--- config.mk ---
export PLATFORM = ihp-sg13g2
export DESIGN_NAME = alu_seq
export DESIGN_NICKNAME = d
export VERILOG_FILES = /design/src/rtl/alu_seq.sv
export SDC_FILE = /design/constraint.sdc
export NUM_CORES = 1
export LEC_CHECK = 0
export BUFFER_PORTS_ARGS = -buffer_cell sg13g2_buf_2
export CAP_MARGIN = 30
export CORE_MARGIN = 22
export CORE_UTILIZATION = 60
export DETAILED_ROUTE_END_ITERATION = 8
export MAX_ROUTING_LAYER = Metal4
export PLACE_DENSITY = 0.82
export SYNTH_ARGS = -nofsm -noshare
export SYNTH_HDL_FRONTEND = slang
export SYNTH_SLANG_ARGS = --single-unit
--- constraint.sdc ---
create_clock -name clk -period 1.9 [get_ports clk]
set_input_delay 0.285 -clock clk [delete_from_list [all_inputs] [get_ports clk]]
set_output_delay 0.285 -clock clk [all_outputs]
set_load 0.01 [all_outputs]
--- src/rtl/alu_seq.sv ---
// alu_seq: execute-stage ALU with a registered result and start/done handshake.
// Single-cycle ops complete one cycle after start; DIV runs a WIDTH-cycle
// restoring divider while busy is held high.
//
// Handshake: an op is accepted on a rising edge where start=1 and busy=0.
// Operands and code are sampled at that edge. done pulses for exactly one
// cycle when the op's outputs become valid; start while busy=1 is dropped.
module alu_seq #(
  parameter int WIDTH = 4
) (
  input  logic             clk,
  input  logic             reset,
  input  logic             start,
  input  logic [3:0]       alucontrol,
  input  logic [WIDTH-1:0] a,
  input  logic [WIDTH-1:0] b,
  output logic [WIDTH-1:0] result,
  output logic [WIDTH-1:0] remainder,
  output logic             zero,
  output logic             wen,
  output logic             divzero,
  output logic             busy,
  output logic             done
);

  localparam int CW = $clog2(WIDTH + 1);
  localparam logic [WIDTH:0] WIDTH_V = (WIDTH + 1)'(WIDTH);

  localparam logic [3:0] OP_ADD  = 4'b0000;
  localparam logic [3:0] OP_SUB  = 4'b0001;
  localparam logic [3:0] OP_AND  = 4'b0010;
  localparam logic [3:0] OP_OR   = 4'b0011;
  localparam logic [3:0] OP_MOVZ = 4'b0100;
  localparam logic [3:0] OP_DIV  = 4'b0101;
  localparam logic [3:0] OP_SLT  = 4'b0110;
  localparam logic [3:0] OP_NOR  = 4'b0111;
  localparam logic [3:0] OP_LSL  = 4'b1000;
  localparam logic [3:0] OP_LSR  = 4'b1001;

  typedef enum logic [0:0] {
    S_IDLE = 1'b0,
    S_DIV  = 1'b1
  } state_t;

  state_t           state_q, state_d;
  logic [WIDTH-1:0] result_q, result_d;
  logic [WIDTH-1:0] remainder_q, remainder_d;
  logic             zero_q, zero_d;
  logic             wen_q, wen_d;
  logic             divzero_q, divzero_d;
  logic             done_q, done_d;
  // Dividend register shifts left each step; quotient bits fill in from the
  // LSB, so after WIDTH steps it holds the quotient.
  logic [WIDTH-1:0] dvd_q, dvd_d;
  logic [WIDTH-1:0] dvs_q, dvs_d;
  logic [WIDTH:0]   prem_q, prem_d;
  logic [CW-1:0]    cnt_q, cnt_d;

  logic [WIDTH-1:0] alu_res;
  logic             alu_wen;
  logic [WIDTH:0]   step_shift;
  logic [WIDTH:0]   step_diff;
  logic             step_qbit;
  logic [WIDTH:0]   step_prem;

  // Single-cycle operation result and writeback enable.
  always_comb begin
    alu_res = '0;
    alu_wen = 1'b1;
    unique case (alucontrol)
      OP_ADD:  alu_res = a + b;
      OP_SUB:  alu_res = a - b;
      OP_AND:  alu_res = a & b;
      OP_OR:   alu_res = a | b;
      OP_NOR:  alu_res = ~(a | b);
      OP_MOVZ: begin
        alu_res = a;
        alu_wen = (b == '0);
      end
      OP_SLT:  alu_res = ($signed(a) < $signed(b)) ? WIDTH'(1) : '0;
      OP_LSL:  alu_res = ({1'b0, b} >= WIDTH_V) ? '0 : (a << b);
      OP_LSR:  alu_res = ({1'b0, b} >= WIDTH_V) ? '0 : (a >> b);
      // DIV is handled by the FSM; undefined codes produce 0 with no writeback.
      default: begin
        alu_res = '0;
        alu_wen = 1'b0;
      end
    endcase
  end

  // One restoring-division step, MSB of the dividend first.
  always_comb begin
    step_shift = {prem_q[WIDTH-1:0], dvd_q[WIDTH-1]};
    step_diff  = step_shift - {1'b0, dvs_q};
    step_qbit  = ~step_diff[WIDTH];
    step_prem  = step_qbit ? step_diff : step_shift;
  end

  // Next-state and output-register logic for the IDLE/DIV controller.
  always_comb begin
    state_d     = state_q;
    result_d    = result_q;
    remainder_d = remainder_q;
    zero_d      = zero_q;
    wen_d       = wen_q;
    divzero_d   = divzero_q;
    done_d      = 1'b0;
    dvd_d       = dvd_q;
    dvs_d       = dvs_q;
    prem_d      = prem_q;
    cnt_d       = cnt_q;

    unique case (state_q)
      S_IDLE: begin
        if (start) begin
          if (alucontrol == OP_DIV) begin
            if (b == '0) begin
              // Divide by zero finishes immediately and blocks writeback.
              result_d    = '1;
              remainder_d = a;
              zero_d      = 1'b0;
              wen_d       = 1'b0;
              divzero_d   = 1'b1;
              done_d      = 1'b1;
            end else begin
              dvd_d   = a;
              dvs_d   = b;
              prem_d  = '0;
              cnt_d   = CW'(WIDTH);
              state_d = S_DIV;
            end
          end else begin
            result_d    = alu_res;
            remainder_d = '0;
            zero_d      = (alu_res == '0);
            wen_d       = alu_wen;
            divzero_d   = 1'b0;
            done_d      = 1'b1;
          end
        end
      end
      S_DIV: begin
        dvd_d  = {dvd_q[WIDTH-2:0], step_qbit};
        prem_d = step_prem;
        cnt_d  = cnt_q - CW'(1);
        if (cnt_q == CW'(1)) begin
          result_d    = {dvd_q[WIDTH-2:0], step_qbit};
          remainder_d = step_prem[WIDTH-1:0];
          zero_d      = ({dvd_q[WIDTH-2:0], step_qbit} == '0);
          wen_d       = 1'b1;
          divzero_d   = 1'b0;
          done_d      = 1'b1;
          state_d     = S_IDLE;
        end
      end
      default: state_d = S_IDLE;
    endcase
  end

  // State and output registers; synchronous active-low reset abandons any divide.
  always_ff @(posedge clk) begin
    if (!reset) begin
      state_q     <= S_IDLE;
      result_q    <= '0;
      remainder_q <= '0;
      zero_q      <= 1'b1;
      wen_q       <= 1'b0;
      divzero_q   <= 1'b0;
      done_q      <= 1'b0;
      dvd_q       <= '0;
      dvs_q       <= '0;
      prem_q      <= '0;
      cnt_q       <= '0;
    end else begin
      state_q     <= state_d;
      result_q    <= result_d;
      remainder_q <= remainder_d;
      zero_q      <= zero_d;
      wen_q       <= wen_d;
      divzero_q   <= divzero_d;
      done_q      <= done_d;
      dvd_q       <= dvd_d;
      dvs_q       <= dvs_d;
      prem_q      <= prem_d;
      cnt_q       <= cnt_d;
    end
  end

  assign result    = result_q;
  assign remainder = remainder_q;
  assign zero      = zero_q;
  assign wen       = wen_q;
  assign divzero   = divzero_q;
  assign busy      = (state_q == S_DIV);
  assign done      = done_q;

endmodule

--- ihp-sg13g2_excerpts/config.mk ---
# From ihp-sg13g2/config.mk (excerpt)
# The design's config.mk overrides what is set with ?=.
export DONT_USE_CELLS += \
sg13g2_lgcp_1 \
sg13g2_sighold \
sg13g2_slgcp_1 \
sg13g2_dfrbp_2
export MIN_ROUTING_LAYER    ?= Metal2
export MAX_ROUTING_LAYER    ?= Metal5
--- ihp-sg13g2_excerpts/tech.lef ---
# From ihp-sg13g2/lef/sg13g2_tech.lef (excerpt)
LAYER Metal1
  TYPE ROUTING ;
  DIRECTION HORIZONTAL ;
  PITCH 0.42 ;
  WIDTH 0.16 ;
END Metal1
LAYER Metal2
  TYPE ROUTING ;
  DIRECTION VERTICAL ;
  PITCH 0.48 ;
  WIDTH 0.20 ;
END Metal2
LAYER Metal3
  TYPE ROUTING ;
  DIRECTION HORIZONTAL ;
  PITCH 0.42 ;
  WIDTH 0.20 ;
END Metal3
LAYER Metal4
  TYPE ROUTING ;
  DIRECTION VERTICAL ;
  PITCH 0.48 ;
  WIDTH 0.20 ;
END Metal4
LAYER Metal5
  TYPE ROUTING ;
  DIRECTION HORIZONTAL ;
  PITCH 0.42 ;
  WIDTH 0.20 ;
END Metal5
# From ihp-sg13g2/lef/sg13g2_stdcell.lef (excerpt)
SITE CoreSite
  CLASS CORE ;
  SIZE 0.48 BY 3.78 ;
END CoreSite
--- ihp-sg13g2_excerpts/setRC.tcl ---
# From ihp-sg13g2/setRC.tcl (excerpt)
# kohm/um and pF/um, for estimates until the routed wires are extracted.
set_layer_rc -layer Metal2 -resistance 2.53519E-03 -capacitance 1.69121E-04
set_layer_rc -layer Metal3 -resistance 1.54329E-03 -capacitance 1.82832E-04
set_layer_rc -layer Metal4 -resistance 6.31424E-04 -capacitance 1.66454E-04
set_layer_rc -layer Metal5 -resistance 6.84051E-04 -capacitance 8.57431E-05
set_wire_rc -signal -resistance 2.07259E-03 -capacitance 1.73072E-04
set_wire_rc -clock -resistance 2.48603E-03 -capacitance 1.44812E-04
--- ihp-sg13g2_excerpts/cells.lib ---
/* Parts of the Liberty data used for synthesis and timing (excerpt, values as in the source). It
   holds, for a selection of cell families, the type with the most total area after synthesis of the
   first run. It also covers part of the worst setup path after layout of the first run. Delay
   tables are given for some arcs of that path. Of an arc's conditions, only those that set its
   delay on the path are kept. Everything else is left out. */
/* ihp-sg13g2/lib/sg13g2_stdcell_typ_1p20V_25C.lib */
library (sg13g2_stdcell_typ_1p20V_25C) {
  delay_model : table_lookup;
  capacitive_load_unit (1,pf);
  leakage_power_unit : "1pW";
  time_unit : "1ns";
  voltage_unit : "1V";
  nom_temperature : 25;
  nom_voltage : 1.2;
  operating_conditions (sg13g2_stdcell_typ_1p20V_25C) {
    process : 1;
    temperature : 25;
    voltage : 1.2;
  }
  lu_table_template (TIMING_DELAY_7x7ds1) {
    variable_1 : input_net_transition;
    variable_2 : total_output_net_capacitance;
  }
  cell (sg13g2_a21o_1) {
    area : 12.7008;
    pin (X) {
      direction : "output";
      function : "((A1*A2)+B1)";
      max_capacitance : 0.3;
      timing () {
        related_pin : "A2";
        timing_sense : positive_unate;
        timing_type : combinational;
        when : "!B1";
        cell_rise (TIMING_DELAY_7x7ds1) {
          index_1 ("0.0186, 0.0966, 0.174, 0.3294, 0.6408, 1.263, 2.5074");
          index_2 ("0.001, 0.0234, 0.039, 0.0648, 0.108, 0.18, 0.3");
          values ( \
            "0.0846909, 0.155278, 0.199183, 0.271057, 0.390935, 0.59023, 0.922085", \
            "0.117911, 0.188922, 0.232824, 0.304773, 0.424575, 0.62442, 0.95584", \
            "0.142171, 0.214277, 0.258252, 0.330322, 0.450171, 0.649512, 0.981379", \
            "0.17877, 0.252846, 0.296815, 0.3688, 0.488619, 0.687889, 1.01985", \
            "0.232075, 0.311295, 0.355585, 0.427341, 0.546953, 0.74658, 1.07855", \
            "0.304253, 0.394796, 0.439326, 0.510855, 0.629981, 0.829792, 1.16153", \
            "0.400099, 0.509819, 0.556676, 0.629451, 0.749362, 0.949057, 1.28164" \
          );
        }
      }
    }
    pin (A1) {
      direction : "input";
      capacitance : 0.00271758;
    }
    pin (A2) {
      direction : "input";
      capacitance : 0.00280734;
    }
    pin (B1) {
      direction : "input";
      capacitance : 0.00263163;
    }
  }
  cell (sg13g2_a21oi_1) {
    area : 9.072;
    cell_leakage_power : 114.477;
    pin (Y) {
      direction : "output";
      function : "!((A1*A2)+B1)";
      max_capacitance : 0.3;
    }
    pin (A1) {
      direction : "input";
      capacitance : 0.00301392;
    }
    pin (A2) {
      direction : "input";
      capacitance : 0.00304949;
    }
    pin (B1) {
      direction : "input";
      capacitance : 0.00287829;
    }
  }
  cell (sg13g2_dfrbpq_1) {
    area : 48.9888;
    cell_leakage_power : 510.516;
    pin (Q) {
      direction : "output";
      function : "IQ";
      max_capacitance : 0.3;
      timing () {
        related_pin : "CLK";
        timing_sense : non_unate;
        timing_type : rising_edge;
        cell_rise (TIMING_DELAY_7x7ds1) {
          index_1 ("0.0186, 0.0966, 0.174, 0.3294, 0.6408, 1.263, 2.5074");
          index_2 ("0.001, 0.0234, 0.039, 0.0648, 0.108, 0.18, 0.3");
          values ( \
            "0.156312, 0.221556, 0.264872, 0.336742, 0.456284, 0.655461, 0.98727", \
            "0.193883, 0.259702, 0.303134, 0.374646, 0.494267, 0.693571, 1.02603", \
            "0.219552, 0.28525, 0.328671, 0.400172, 0.519756, 0.718981, 1.05283", \
            "0.258003, 0.323679, 0.367198, 0.438686, 0.558207, 0.75734, 1.0894", \
            "0.313349, 0.378983, 0.422406, 0.494019, 0.613563, 0.812697, 1.14462", \
            "0.389671, 0.455303, 0.498808, 0.570266, 0.689911, 0.889149, 1.22102", \
            "0.492522, 0.55849, 0.601935, 0.673454, 0.793027, 0.992345, 1.32417" \
          );
        }
      }
    }
    pin (CLK) {
      direction : "input";
      capacitance : 0.00276968;
    }
    pin (D) {
      direction : "input";
      capacitance : 0.00141962;
    }
    pin (RESET_B) {
      direction : "input";
      capacitance : 0.00508666;
    }
    ff (IQ,IQN) {
      clear : "RESET_B'";
      clocked_on : "CLK";
      next_state : "D";
    }
  }
  cell (sg13g2_nand3_1) {
    area : 9.072;
    cell_leakage_power : 87.1848;
    pin (Y) {
      direction : "output";
      function : "!(A*B*C)";
      max_capacitance : 0.3;
    }
    pin (A) {
      direction : "input";
      capacitance : 0.00287977;
    }
    pin (B) {
      direction : "input";
      capacitance : 0.00300949;
    }
    pin (C) {
      direction : "input";
      capacitance : 0.00297917;
    }
  }
  cell (sg13g2_o21ai_1) {
    area : 9.072;
    pin (Y) {
      direction : "output";
      function : "!((A1+A2)*B1)";
      max_capacitance : 0.3;
      timing () {
        related_pin : "A2";
        timing_sense : negative_unate;
        timing_type : combinational;
        cell_fall (TIMING_DELAY_7x7ds1) {
          index_1 ("0.0186, 0.0966, 0.174, 0.3294, 0.6408, 1.263, 2.5074");
          index_2 ("0.001, 0.0234, 0.039, 0.0648, 0.108, 0.18, 0.3");
          values ( \
            "0.0393224, 0.133673, 0.19786, 0.304057, 0.481726, 0.777599, 1.27088", \
            "0.0625656, 0.168741, 0.233757, 0.340186, 0.518086, 0.81456, 1.30742", \
            "0.0752713, 0.197652, 0.26575, 0.373535, 0.551716, 0.848064, 1.34173", \
            "0.0903018, 0.244209, 0.320506, 0.435625, 0.617644, 0.914489, 1.40805", \
            "0.105905, 0.314431, 0.408094, 0.540585, 0.739224, 1.04678, 1.54334", \
            "0.119384, 0.412472, 0.536391, 0.703169, 0.938571, 1.28172, 1.80436", \
            "0.127418, 0.532428, 0.707497, 0.935265, 1.23622, 1.65535, 2.25106" \
          );
        }
      }
    }
    pin (A1) {
      direction : "input";
      capacitance : 0.00337155;
    }
    pin (A2) {
      direction : "input";
      capacitance : 0.0033406;
    }
    pin (B1) {
      direction : "input";
      capacitance : 0.00320963;
    }
  }
}
Yosys cells after proc, flatten, opt, wreduce, memory -nomap -nowiden
Cells that the tools add are included.

Output and inout port bits: 13. Register bits: 28. Input port bits: 15. Logic and storage cells: 100.

Multiplexer cells: 52. $add $sub $neg: 4. Order comparisons: 2. Bitwise logic cells: 6. Shift operators: 2. Equality and inequality tests: 15. Reductions and logical operators: 8.

Operators by type and width (count): $mux W4 (17); $pmux W4 S9 (1); $pmux W4 S2 (4); $mux W1 (20); $eq A4 B3 Y1 const B (4); $logic_not A4 Y1 (4); $pmux W1 S2 (6); $mux W3 (3); $eq A4 B2 Y1 const B (2); $eq A4 B4 Y1 const B (2); $reduce_or A8 Y1 (1); $ne A2 B2 Y1 const B (3); $pmux W3 S2 (1); $reduce_and A3 Y1 (2); $sub A5 B4 Y5 (1); $add A4 B4 Y4 (1); $and A4 B4 Y4 (1); $eq A4 B1 Y1 const B (1); $ge A4 B3 Y1 const B (1); $lt A4 B4 Y1 (1); $not A4 Y4 (1); $or A4 B4 Y4 (1); $reduce_and A4 Y1 (1); $shl A4 B4 Y4 (1); other kinds (7) (9).

Longest topological paths before layout
Gate-level depths: netlist of the first run.

Depth in word-level cells: 7. Depth in mapped cells: 9. Mapped depth without buffers: 7.

Worst setup path after synthesis of the first run
OpenSTA, ideal clock, no wires.

Kind: reg2reg. Start point: register dvs_q[0]. End point: register prem_q[0]. Period minus slack after synthesis: 1289 ps. Slack: 611 ps. Arrival time: 1163 ps. Buffers on the path: 0. Library setup time: 125 ps. Stages on the path, launching flop included: 8. Data required time: 1775 ps. Cells stage by stage: dfrbpq_1 nor2b_2 nand2_2 a221oi_1 o21ai_1 xnor2_1 a21o_1 nand3_1.

Cells in the longest elaborated chain, start to end: 3.

Ends and longest elaborated chain: start: declaration (RTL line 55) `logic [WIDTH-1:0] dvs_q, dvs_d;`; start signal: assignment (RTL line 183) `dvs_q <= dvs_d;`; $sub A5 B4 Y5 (RTL line 94) `step_diff = step_shift - {1'b0, dvs_q};`; $mux W4 (RTL line 96) `step_prem = step_qbit ? step_diff : step_shift;`; $pmux W4 S2 (RTL line 113) `unique case (state_q)`; end signal: assignment (RTL line 184) `prem_q <= prem_d;`; end: declaration (RTL line 56) `logic [WIDTH:0] prem_q, prem_d;`.

No other way between the ends. A chain may end at the register's enable or synchronous reset.

Worst setup path after layout of the first run
Start point: register dvs_q[0]. End point: register remainder_q[0] (netlist: remainder[0]).

Cells in the longest elaborated chain, start to end: 4.

Ends and longest elaborated chain: $sub A5 B4 Y5 (RTL line 94); $mux W4 (RTL line 96); $mux W4 (RTL line 146) `if (cnt_q == CW'(1)) begin`; $pmux W4 S2 (RTL line 113); end signal: assignment (RTL line 177) `remainder_q <= remainder_d;`; end: declaration (RTL line 47) `logic [WIDTH-1:0] remainder_q, remainder_d;`.

No other way between the ends. The select of a mux whose other input is x is not followed.

Cells and area after synthesis of the first run, for the excerpt's cell types
Instances and area: dfrbpq_1 (count 28, area of all instances 1371.7 µm²); a21oi_1 (count 29, area of all instances 263.1 µm²); nand3_1 (count 26, area of all instances 235.9 µm²); o21ai_1 (count 26, area of all instances 235.9 µm²); a21o_1 (count 8, area of all instances 101.6 µm²); other types (30) (count 215, area of all instances 2135.3 µm²); total (count 332, area of all instances 4343.4 µm²).

Slew, load and delay along the final worst setup path of the first run
Loads are pin plus wire capacitance. Wire resistance can move a delay away from a plain table lookup.

Kind: reg2reg. Clock arrival at the launching flip-flop: 0.2003 ns.

Arc by arc: dfrbpq_1 (pins CLK to Q, edge in and out rise to rise, input wire delay 0.0000 ns, slew at the input 0.0466 ns, load 0.0309 pF, arc delay 0.2558 ns); nor2b_2 (pins B_N to Y, edge in and out rise to rise, input wire delay 0.0003 ns, slew at the input 0.1309 ns, load 0.0199 pF, arc delay 0.1838 ns); nand2_2 (pins B to Y, edge in and out rise to fall, input wire delay 0.0002 ns, slew at the input 0.1057 ns, load 0.0083 pF, arc delay 0.0771 ns); a221oi_1 (pins B2 to Y, edge in and out fall to rise, input wire delay 0.0001 ns, slew at the input 0.0518 ns, load 0.0103 pF, arc delay 0.2031 ns); o21ai_1 (pins A2 to Y, edge in and out rise to fall, input wire delay 0.0000 ns, slew at the input 0.1975 ns, load 0.0111 pF, arc delay 0.1348 ns); xnor2_1 (pins B to Y, edge in and out fall to rise, input wire delay 0.0000 ns, slew at the input 0.0929 ns, load 0.0409 pF, arc delay 0.3154 ns); a21o_1 (pins A2 to X, edge in and out rise to rise, input wire delay 0.0005 ns, slew at the input 0.3576 ns, load 0.0065 pF, arc delay 0.2020 ns); nand3_1 (pins A to Y, edge in and out rise to fall, input wire delay 0.0001 ns, slew at the input 0.0465 ns, load 0.0046 pF, arc delay 0.0757 ns).

Arrival time: 1.6493 ns. Data required time: 1.9802 ns. Slack: 0.3309 ns.

==> impl_results.md, run 1 <==
* Outcome: complete, no violations
* I/O Pins at 28
* Final Instance Area at 4826 µm²
* Post-DP HPWL at 7598 µm
* Via count at 2551
* Final Hold Vio Count at 0
* Share of layout cells above drive strength 1 at 11.28%
* Worst-path maximum fanout at 8
* CTS H-tree lvls at 2
* Die W at 129.1 µm
* Synthesized flop and latch total at 28
* Clock Latency Late Sink at 0.20 ns
* Vias per inst at 6.393
* Bufs on Longest Clock Path at 2
* Peak VDD IR at 2.217 mV
* Sink Count at 28
* Placed cell area at 4754 µm²
* First-pass GRT wire length at 15800 µm
* Hold_buf cts at 0
* Syn Area/Cell at 13.08 µm²
* Layout area overhead at 11.11%
* Placed cells at 394
* Initial antenna violation count at 0
* Die H at 129.1 µm
* Multi-input gate area at 2654 µm²
* Root buf cell: buf_4
* Core ar. at 7065 µm²
* Pwr Density at 259.3 nW/µm²
* Total number of yosys warnings at 1
* Post-layout min period at 1.569 ns
* Slew headroom at 84.45%
* Max-fanout violation count at 0
* Fin Setup TNS at 0 ns
* Critical path startpoint: dvs_q[0]$_SDFFE_PN0P_
* Critical Path Source Type: flip-flop
* Die ar. at 16660 µm²
* Non-Filler Instances at 399
* Initial Util at 61.48%
* Worst Setup End Kind: flip-flop
* Skew final at 0.002423 ns
* NumNets Final at 416
* Iter 0 DRT Violations at 179
* Register area at 1372 µm²
* Static leakage at 155.4 nW
* Num CTS Buffers at 5
* Postcts setup bufs at 0
* Mapped Cells at 332
* R2R cell count at 7
* Reg2Reg Capture Point: remainder[0]$_SDFFE_PN0P_
* Post-synth cell types at 35
* PostCTS Resize Cnt at 0
* Most common flop cell mapped by yosys: dfrbpq_1
* Routed Antenna Nets at 0
* Final setup viols at 0
* Crit path DAT at 1.65 ns
* Gp weighted congestion at 0.6480
* IO Port Bufs at 27
* Crit path kind: flip-flop to flip-flop
* DRC viols at 0
* Worst slew pin tran at 0.3900 ns
* Fillers at 384
* Total of max-cap violations at 0
* CTS tree: done
* Total GRT Usage at 11.74%
* Row cnt at 22
* First-pass iteration count of the detailed router at 4
* R2R setup slack at 0.33 ns
* Tapcell count at 0
* Total gr overflow at 0
* Slew Viols, Final at 0
* Clock-pin slew on the worst setup and hold paths at 0.05 ns
* Vias in the first global route at 2682
* Post-Syn Area at 4344 µm²
* N_diodes at 0
* Tcrit/Tclk final at 82.59%
* Critical Path RT at 1.98 ns
* CP endpoint: remainder[0]$_SDFFE_PN0P_
* Seq/Total Area, Yosys at 31.58%
* Pin count of the biggest net entering global routing at 9
* Wire per inst at 23.96 µm
* Total Wirelength at 9561 µm
* Fmax at 637.3 MHz
* Hold Path Class: primary input to flip-flop
* Unrepaired setup endpoints after global routing: no
* Worst r2r src: dvs_q[0]$_SDFFE_PN0P_
power breakdown:
part / internal [mW] / switching (mW)
clock network: 0.0975 / 0.124
registers: 0.817 / 0.00994
logic: 0.0772 / 0.125
per-stage QoR:
stage | power, mW | setup slack, ns | utilization [%] | hold WS, ns
after floorplan | 0.9797 | 0.6112 | - | 0.3026
after global placement | 1.033 | 0.3301 | 67.28 | 0.3011
after detailed placement | 1.036 | 0.3019 | 67.28 | 0.2988
after CTS | 1.251 | 0.3651 | 68.31 | 0.2915
after global routing | 1.301 | 0.2456 | 68.31 | 0.2997
final | 1.251 | 0.3309 | 68.31 | 0.2932
area by class of cell:
type / count / area share, %
clock buffer: 5 / 1.504
timing repair buffer: 57 / 9.624
multi-input combinational: 270 / 55.00
sequential: 28 / 28.42
inverter: 11 / 1.241
tie: 28 / 4.211
state kept, by name, summed over array words and instances (netlist names):
| name | count |
|---|---|
| result | 4 |
| divzero | 1 |
| prem_q | 4 |
| done | 1 |
| cnt_q | 3 |
| remainder | 4 |
| busy | 1 |
| dvd_q | 4 |
| wen | 1 |
| dvs_q | 4 |
| zero | 1 |
worst max-delay path, stage by stage (launching register included):
cell      delay (ns)
dfrbpq_1        0.26
nor2b_2         0.18
nand2_2         0.08
a221oi_1        0.20
o21ai_1         0.13
xnor2_1         0.32
a21o_1          0.20
nand3_1         0.08
kinds of logic (layout without fill, tap and decap cells):
logic type / count (synthesis) / after routing / share of synthesized area (%)
AND/OR/NAND/NOR: 176 / 176 / 37.09
other: 1 / 28 / 0.1671
AO/OA/AOI/OAI: 78 / 78 / 18.25
buffers and inverters: 33 / 73 / 7.143
XOR/XNOR: 11 / 11 / 3.676
multiplexers: 5 / 5 / 2.089
flip-flops: 28 / 28 / 31.58
how the worst min path moves through the flow:
| stage | startpoint | to | slack [ns] | cells past startpoint |
|---|---|---|---|---|
| after CTS | reset | remainder[2]$_SDFFE_PN0P_ | 0.29 | 3 |
| final | reset | remainder[2]$_SDFFE_PN0P_ | 0.29 | 3 |
| after global routing | reset | remainder[2]$_SDFFE_PN0P_ | 0.30 | 3 |
| after global placement | result[2]$_SDFFE_PN0P_ | result[2]$_SDFFE_PN0P_ | 0.30 | 2 |
| after floorplan | result[2]$_SDFFE_PN0P_ | result[2]$_SDFFE_PN0P_ | 0.30 | 2 |
| after detailed placement | result[2]$_SDFFE_PN0P_ | result[2]$_SDFFE_PN0P_ | 0.30 | 2 |
cell usage in the layout, fill, tap and decap left out, drive strengths merged, types with 13 or more instances in the layout:
master / netlist / layout
buf: 22 / 62
nor2: 36 / 36
nand2: 33 / 33
a21oi: 30 / 30
dfrbpq: 28 / 28
tiehi: 1 / 28
nand3: 26 / 26
o21ai: 26 / 26
nor3: 17 / 17
nor2b: 14 / 14
nand2b: 13 / 13
cell usage after synthesis (4+ instances only):
| master | n | share of area (%) |
|---|---|---|
| nor2_1 | 32 | 5.3 |
| nand2_1 | 31 | 5.2 |
| a21oi_1 | 29 | 6.1 |
| dfrbpq_1 | 28 | 32 |
| nand3_1 | 26 | 5.4 |
| o21ai_1 | 26 | 5.4 |
| nor3_1 | 17 | 3.6 |
| nand2b_1 | 12 | 2.5 |
| nor2b_1 | 12 | 2.5 |
| inv_1 | 11 | 1.4 |
| buf_1 | 10 | 1.7 |
| xnor2_1 | 9 | 3.0 |
| a21o_1 | 8 | 2.3 |
| a221oi_1 | 7 | 2.3 |
| a22oi_1 | 7 | 1.7 |
| and2_1 | 7 | 1.5 |
| buf_2 | 6 | 1.3 |
| nand3b_1 | 6 | 1.8 |
| nand4_1 | 6 | 1.5 |
| nor4_1 | 6 | 1.5 |
| mux2_1 | 5 | 2.1 |
| buf_8 | 4 | 2.2 |
| nor2_2 | 4 | 1.0 |
| or4_1 | 4 | 1.3 |
per-layer routing:
| layer | wire (µm) | global-route usage [%] | vias to the layer above |
|---|---|---|---|
| Metal5 | 0 | - | - |
| Metal4 | 341 | 0.1747 | 0 |
| Metal1 | - | - | 1301 |
| Metal2 | 4544 | 20.03 | 1178 |
| Metal3 | 4675 | 14.19 | 72 |
Note: power is estimated with default switching activity, not from simulation.
==> inputs of run 2 (changes only) <==
--- a/config.mk
+++ b/config.mk
@@ -8,10 +8,10 @@
 export BUFFER_PORTS_ARGS = -buffer_cell sg13g2_buf_2
 export CAP_MARGIN = 30
 export CORE_MARGIN = 22
-export CORE_UTILIZATION = 60
+export CORE_UTILIZATION = 54
 export DETAILED_ROUTE_END_ITERATION = 8
 export MAX_ROUTING_LAYER = Metal4
-export PLACE_DENSITY = 0.82
+export PLACE_DENSITY = 0.78
 export SYNTH_ARGS = -nofsm -noshare
 export SYNTH_HDL_FRONTEND = slang
 export SYNTH_SLANG_ARGS = --single-unit
==> constraint.sdc (replaced) <==
create_clock -name clk -period 1.3 [get_ports clk]
set_input_delay 0.195 -clock clk [delete_from_list [all_inputs] [get_ports clk]]
set_output_delay 0.195 -clock clk [all_outputs]
set_load 0.01 [all_outputs]
==> impl_results.md, run 2 (synthesized netlist as in run 1, its figures left out) <==
* Pwr Density at 348.2 nW/µm² (+34%)
* Metal2 Track Usage GR at 18.27% (-1.8 points)
* Die ar. at 17870 µm² (+7.3%)
* Slew headroom at 91.00% (+6.6 points)
* Final setup viols at 0 (unchanged)
* Initial antenna violation count at 0 (unchanged)
* Die W at 133.7 µm (+3.6%)
* Final Instance Area at 5380 µm² (+11%)
* Initial Util at 55.96% (-5.5 points)
* Sw Ratio at 20.64% (-0.078 points)
* Fmax at 790.2 MHz (+24%)
* Unrepaired setup endpoints after global routing: yes
* Non-Filler Instances at 459 (+15%)
* Pin count of the biggest net entering global routing at 9 (unchanged)
* Fillers at 405 (+5.5%)
* CTS tree: done
* Crit path DAT at 1.34 ns (-0.31 ns)
* Flop pwr share at 64.5% (-1.6 points)
* First-pass iteration count of the detailed router at 4 (unchanged)
* Clock power share at 17.1% (-0.6 points)
* Tapcell count at 0 (unchanged)
* First-pass GRT wire length at 15650 µm (-1.0%)
* Fin util at 69.31% (+1.0 points)
* I/O Pins at 28 (unchanged)
* Skew final at 0.002686 ns (+0.0002634 ns)
* Die H at 133.7 µm (+3.6%)
* Row cnt at 23 (+4.5%)
* Clock Latency Late Sink at 0.19 ns (about the same)
* Worst path max stage delay at 0.19 ns (-0.13 ns)
* Worst-path maximum fanout at 4 (-4)
* Critical Path Source Type: flip-flop
* Most common cell after layout, fill and taps aside: buf_1
* N_diodes at 0 (unchanged)
* Busiest layer in global routing: Metal2
* Placed cell area at 5225 µm² (+9.9%)
* IO Port Bufs at 27 (unchanged)
* Post-DP HPWL at 7909 µm (+4.1%)
* NumNets Final at 476 (+14%)
* Sink Count at 28 (unchanged)
* Vias in the first global route at 2691 (+0.34%)
* Clock-pin slew on the worst setup and hold paths at 0.05 ns (about the same)
* GR Util Metal3 at 12.57% (-1.6 points)
* Placed cells at 449 (+14%)
* Worst slew pin tran at 0.2257 ns (-0.1643 ns)
* Sw Pwr at 386.6 µW (+49%)
* Bufs on Longest Clock Path at 2 (unchanged)
* WHS at 0.2243 ns (-0.06887 ns)
* Slew Viols, Final at 0 (unchanged)
* CP Cell Sequence: nor2b_2 -> nand2_2 -> a221oi_1 -> o21ai_1 -> xnor2_1 -> buf_2 -> nand3_1 -> nand3_1
* Vias per inst at 5.854 (-8.4%)
* Tcrit/Tclk final at 97.35% (+15 points)
* Layout area overhead at 23.85%
* Internal power at 1.486 mW (+50%)
* Core ar. at 7762 µm² (+9.9%)
* Static leakage at 171.6 nW (+10%)
* Hold Path Class: primary input to flip-flop
* Via count at 2687 (+5.3%)
* Fin Setup TNS at 0 ns (unchanged)
* CP max stage cell: dfrbpq_1
* Gate power share at 18.4% (+2.2 points)
* Critical Path RT at 1.38 ns (-0.60 ns)
* Wire per inst at 21.47 µm (-10%)
* Total of max-cap violations at 0 (unchanged)
* Outcome: complete, no violations
* CP dominant cell by count: nand3_1
* Root buf cell: buf_4
* Num CTS Buffers at 5 (unchanged)
* Post-layout min period at 1.266 ns (-0.3036 ns)
* Worst Setup End Kind: flip-flop
* Crit path kind: flip-flop to flip-flop
* Total gr overflow at 0 (unchanged)
* Max-fanout violation count at 0 (unchanged)
* CTS H-tree lvls at 2 (unchanged)
* Gp weighted congestion at 0.6415 (-1.0%)
* Share of layout cells above drive strength 1 at 14.16% (+2.9 points)
* Final Hold Vio Count at 0 (unchanged)
* Peak VDD IR at 7.633 mV (+240%)
* Commonest cells after routing, fill and taps aside: 74 x buf_1, 36 x buf_2, 31 x nand2_1
* DRC viols at 0 (unchanged)
* Total Wirelength at 9853 µm (+3.1%)
* Metal4 global-route usage at 0.02663% (-0.15 points)
* Iter 0 DRT Violations at 204 (+14%)
* Routed Antenna Nets at 0 (unchanged)
* Total GRT Usage at 10.52% (-1.2 points)
## run 2: changes by cell type in the layout (fill, tap and decap cells not counted), sizes merged
cell,before,now
buf,62,122
## run 2: worst paths after layout
kind	start	end	slack [ns]	cells past startpoint
worst max-delay path	dvs_q[0]$_SDFFE_PN0P_	prem_q[0]$_SDFFE_PN0P_	0.03	8
worst max register to register	dvs_q[0]$_SDFFE_PN0P_	prem_q[0]$_SDFFE_PN0P_	0.03	8
worst min-delay path	start	divzero$_SDFFE_PN0P_	0.22	3
worst min register to register	divzero$_SDFFE_PN0P_	divzero$_SDFFE_PN0P_	0.31	2
## run 2: through the flow
step                      power [mW]  setup WS (ns)
final                          1.873        0.03450
after CTS                      1.873     -0.0009988
after floorplan                1.432        0.01133
after global routing           1.945       -0.05815
after detailed placement       1.554        -0.1359
after global placement         1.547       -0.04648
## run 2: what timing repair did
action | CTS | global route
setup buffers | 1 | 5
pin swaps | 3 | 10
endpoints found under the setup margin | 5 | 7
gates resized for setup | 2 | 10
hold buffers | 0 | 0
## run 2: power by group through the flow
stage	clock network, mW	registers [mW]	logic (mW)
after floorplan	0	1.23	0.207
after global placement	0	1.22	0.323
after detailed placement	0	1.22	0.329
after CTS	0.334	1.21	0.332
after global routing	0.358	1.21	0.379
final	0.320	1.21	0.345
## run 2: layer usage
| layer | part of all wire [%] | wire, µm |
|---|---|---|
| Metal2 | 49 | 4852 |
| Metal3 | 47 | 4616 |
| Metal4 | 3.9 | 384 |
| Metal5 | 0 | 0 |
## run 2: layout make-up
| cell class | count | area (µm²) | share of cell area [%] |
|---|---|---|---|
| clock buffer | 5 | 72.58 | 1.349 |
| inverter | 11 | 59.88 | 1.113 |
| multi-input combinational | 270 | 2680 | 49.81 |
| sequential | 28 | 1372 | 25.50 |
| tie | 28 | 203.2 | 3.777 |
| timing repair buffer | 117 | 992.5 | 18.45 |
## run 2: worst max-delay path, delay by kind of cell, from the launching register on
kind | cells | cell delay, ns
AND/OR/NAND/NOR | 4 | 0.34
AO/OA/AOI/OAI | 2 | 0.30
flip-flops | 1 | 0.19
XOR/XNOR | 1 | 0.18
buffers and inverters | 1 | 0.14
==> inputs of run 3 (changes only) <==
--- a/config.mk
+++ b/config.mk
@@ -7,6 +7,7 @@
 export LEC_CHECK = 0
 export BUFFER_PORTS_ARGS = -buffer_cell sg13g2_buf_2
 export CAP_MARGIN = 30
+export CORE_ASPECT_RATIO = 0.9
 export CORE_MARGIN = 22
 export CORE_UTILIZATION = 54
 export DETAILED_ROUTE_END_ITERATION = 8
==> constraint.sdc (replaced) <==
create_clock -name clk -period 1.15 [get_ports clk]
set_input_delay 0.1725 -clock clk [delete_from_list [all_inputs] [get_ports clk]]
set_output_delay 0.1725 -clock clk [all_outputs]
set_load 0.01 [all_outputs]
==> impl_results.md, run 3 (synthesized netlist as in run 1, its figures left out) <==
* Root buf cell: buf_4
* First-pass iteration count of the detailed router at 4 (unchanged)
* Unrepaired setup endpoints after global routing: yes
* Critical Path Source Type: flip-flop
* Hold_buf cts at 0 (unchanged)
* CP max stage cell: dfrbpq_2
* Total GRT Usage at 11.67% (+1.2 points)
* Worst slew pin tran at 0.2242 ns (-0.001439 ns)
* CTS tree: done
* Register area at 1377 µm² (+0.40%)
* Post-DP HPWL at 8455 µm (+6.9%)
* Worst Setup End Kind: flip-flop
* CP Cell Sequence: nor2b_2 -> nand2_2 -> a221oi_1 -> o21ai_1 -> xnor2_1 -> buf_2 -> a21o_1 -> nand3_1
* Row cnt at 22 (-4.3%)
* Vias in the first global route at 2901 (+7.8%)
* Fin util at 72.40% (+3.1 points)
* Placed cells at 476 (+6.0%)
* Tcrit/Tclk final at 110.0% (+13 points)
* Placed cell area at 5461 µm² (+4.5%)
* Crit path DAT at 1.34 ns (about the same)
* Final Instance Area at 5665 µm² (+5.3%)
* I/O Pins at 28 (unchanged)
* Vias per inst at 5.864 (+0.18%)
* Slew Viols, Final at 0 (unchanged)
* CTS H-tree lvls at 2 (unchanged)
* Worst-path maximum fanout at 3 (-1)
* Clock Latency Late Sink at 0.20 ns (about the same)
* First-pass GRT wire length at 17150 µm (+9.6%)
* Pwr Density at 385.0 nW/µm² (+11%)
* Commonest cells after routing, fill and taps aside: 92 x buf_1, 45 x buf_2, 31 x nor2_1
* Top Family by Delay on Critical Path: compound AO/OA/AOI/OAI gates
* Most common cell after layout, fill and taps aside: buf_1
* Peak VDD IR at 4.484 mV (-41%)
* Die ar. at 17880 µm² (about the same)
* Skew final at 0.007944 ns (+0.005257 ns)
* Total of max-cap violations at 0 (unchanged)
* Worst path max stage delay at 0.19 ns (about the same)
* Iter 0 DRT Violations at 143 (-30%)
* Gp weighted congestion at 0.6254 (-2.5%)
* Fin Setup TNS at -0.6458 ns (-0.6458 ns)
* Power Total at 2.181 mW (+16%)
* Clock-pin slew on the worst setup and hold paths at 0.05 ns (about the same)
* Hold Path Class: primary input to flip-flop
* Final Hold Vio Count at 0 (unchanged)
* Routed Antenna Nets at 0 (unchanged)
* Wire per inst at 21.56 µm (+0.44%)
* NumNets Final at 502 (+5.5%)
* N_diodes at 0 (unchanged)
* Sink Count at 28 (unchanged)
* Total Wirelength at 10500 µm (+6.6%)
* Final setup viols at 9 (+9)
* Tapcell count at 0 (unchanged)
* Fmax at 790.5 MHz (about the same)
* WHS at 0.1904 ns (-0.03390 ns)
* Die W at 138.5 µm (+3.6%)
* Layout area overhead at 30.41%
* IO Port Bufs at 27 (unchanged)
* Total gr overflow at 0 (unchanged)
* Multi-input gate area at 2714 µm² (+1.3%)
* Crit path kind: flip-flop to flip-flop
* Core ar. at 7824 µm² (+0.79%)
* Die H at 129.1 µm (-3.4%)
* Failing checks: setup timing
* Post-layout min period at 1.265 ns (-0.0004794 ns)
* Via count at 2856 (+6.3%)
* Share of layout cells above drive strength 1 at 17.04% (+2.9 points)
* CP bufs+invs at 1 (unchanged)
* Pin count of the biggest net entering global routing at 9 (unchanged)
* Initial antenna violation count at 0 (unchanged)
* Bufs on Longest Clock Path at 2 (unchanged)
* Fillers at 388 (-4.2%)
* Worst slack at placement at -0.1919 ns (-0.05602 ns)
* Initial Util at 55.52% (-0.44 points)
* Final setup margin at -0.1150 ns (-0.1495 ns)
* DRC viols at 0 (unchanged)
* Slew headroom at 91.06% (about the same)
* Non-Filler Instances at 487 (+6.1%)
* Outcome: finished with violations
* Max-fanout violation count at 0 (unchanged)
* Num CTS Buffers at 5 (unchanged)
* Static leakage at 166.7 nW (-2.8%)
* Critical Path RT at 1.23 ns (-0.15 ns)
[run 3: changes by cell type in the layout (fill, tap and decap cells not counted), moves of 2 or more]
cell / before / now
dfrbpq_1: 28 / 25
a21oi_1: 29 / 24
dfrbpq_2: 0 / 3
buf_1: 74 / 92
buf_8: 3 / 5
a21oi_2: 1 / 6
buf_2: 36 / 45
[run 3: path summary, 6_finish.rpt]
check | startpoint | to | slack, ns | depth (start not counted)
max | dvs_q[0]$_SDFFE_PN0P_ | prem_q[0]$_SDFFE_PN0P_ | -0.12 | 8
min | reset | dvd_q[2]$_SDFFE_PN0P_ | 0.19 | 3
max reg2reg | dvs_q[0]$_SDFFE_PN0P_ | prem_q[0]$_SDFFE_PN0P_ | -0.12 | 8
min reg2reg | result[2]$_SDFFE_PN0P_ | result[2]$_SDFFE_PN0P_ | 0.31 | 2
[run 3: worst register-to-register path: stages, from the launching register on]
cell	delay (ns)
dfrbpq_2	0.19
nor2b_2	0.13
nand2_2	0.06
a221oi_1	0.17
o21ai_1	0.12
xnor2_1	0.16
buf_2	0.13
a21o_1	0.11
nand3_1	0.07
[run 3: where the power goes]
group          internal (mW)  switching [mW]
clock network          0.181           0.214
registers               1.35          0.0157
logic                  0.189           0.232
[run 3: layer usage]
metal | wire length, µm | vias to the layer above | global-route usage, %
Metal3 | 4887 | 127 | 13.42
Metal1 | - | 1477 | -
Metal4 | 693 | 0 | 0.4388
Metal2 | 4919 | 1252 | 20.46
Metal5 | 0 | - | -
[run 3: layout make-up]
type | instances | area share [%]
timing repair buffer | 143 | 21.59
multi-input combinational | 270 | 47.92
sequential | 28 | 24.31
tie | 28 | 3.587
inverter | 11 | 1.057
clock buffer | 7 | 1.537
[run 3: repair_timing]
action	in CTS	in global routing
hold endpoints to repair	0	0
setup buffers	2	4
gates resized for setup	5	11
pin swaps	8	10
setup endpoints to repair	10	18
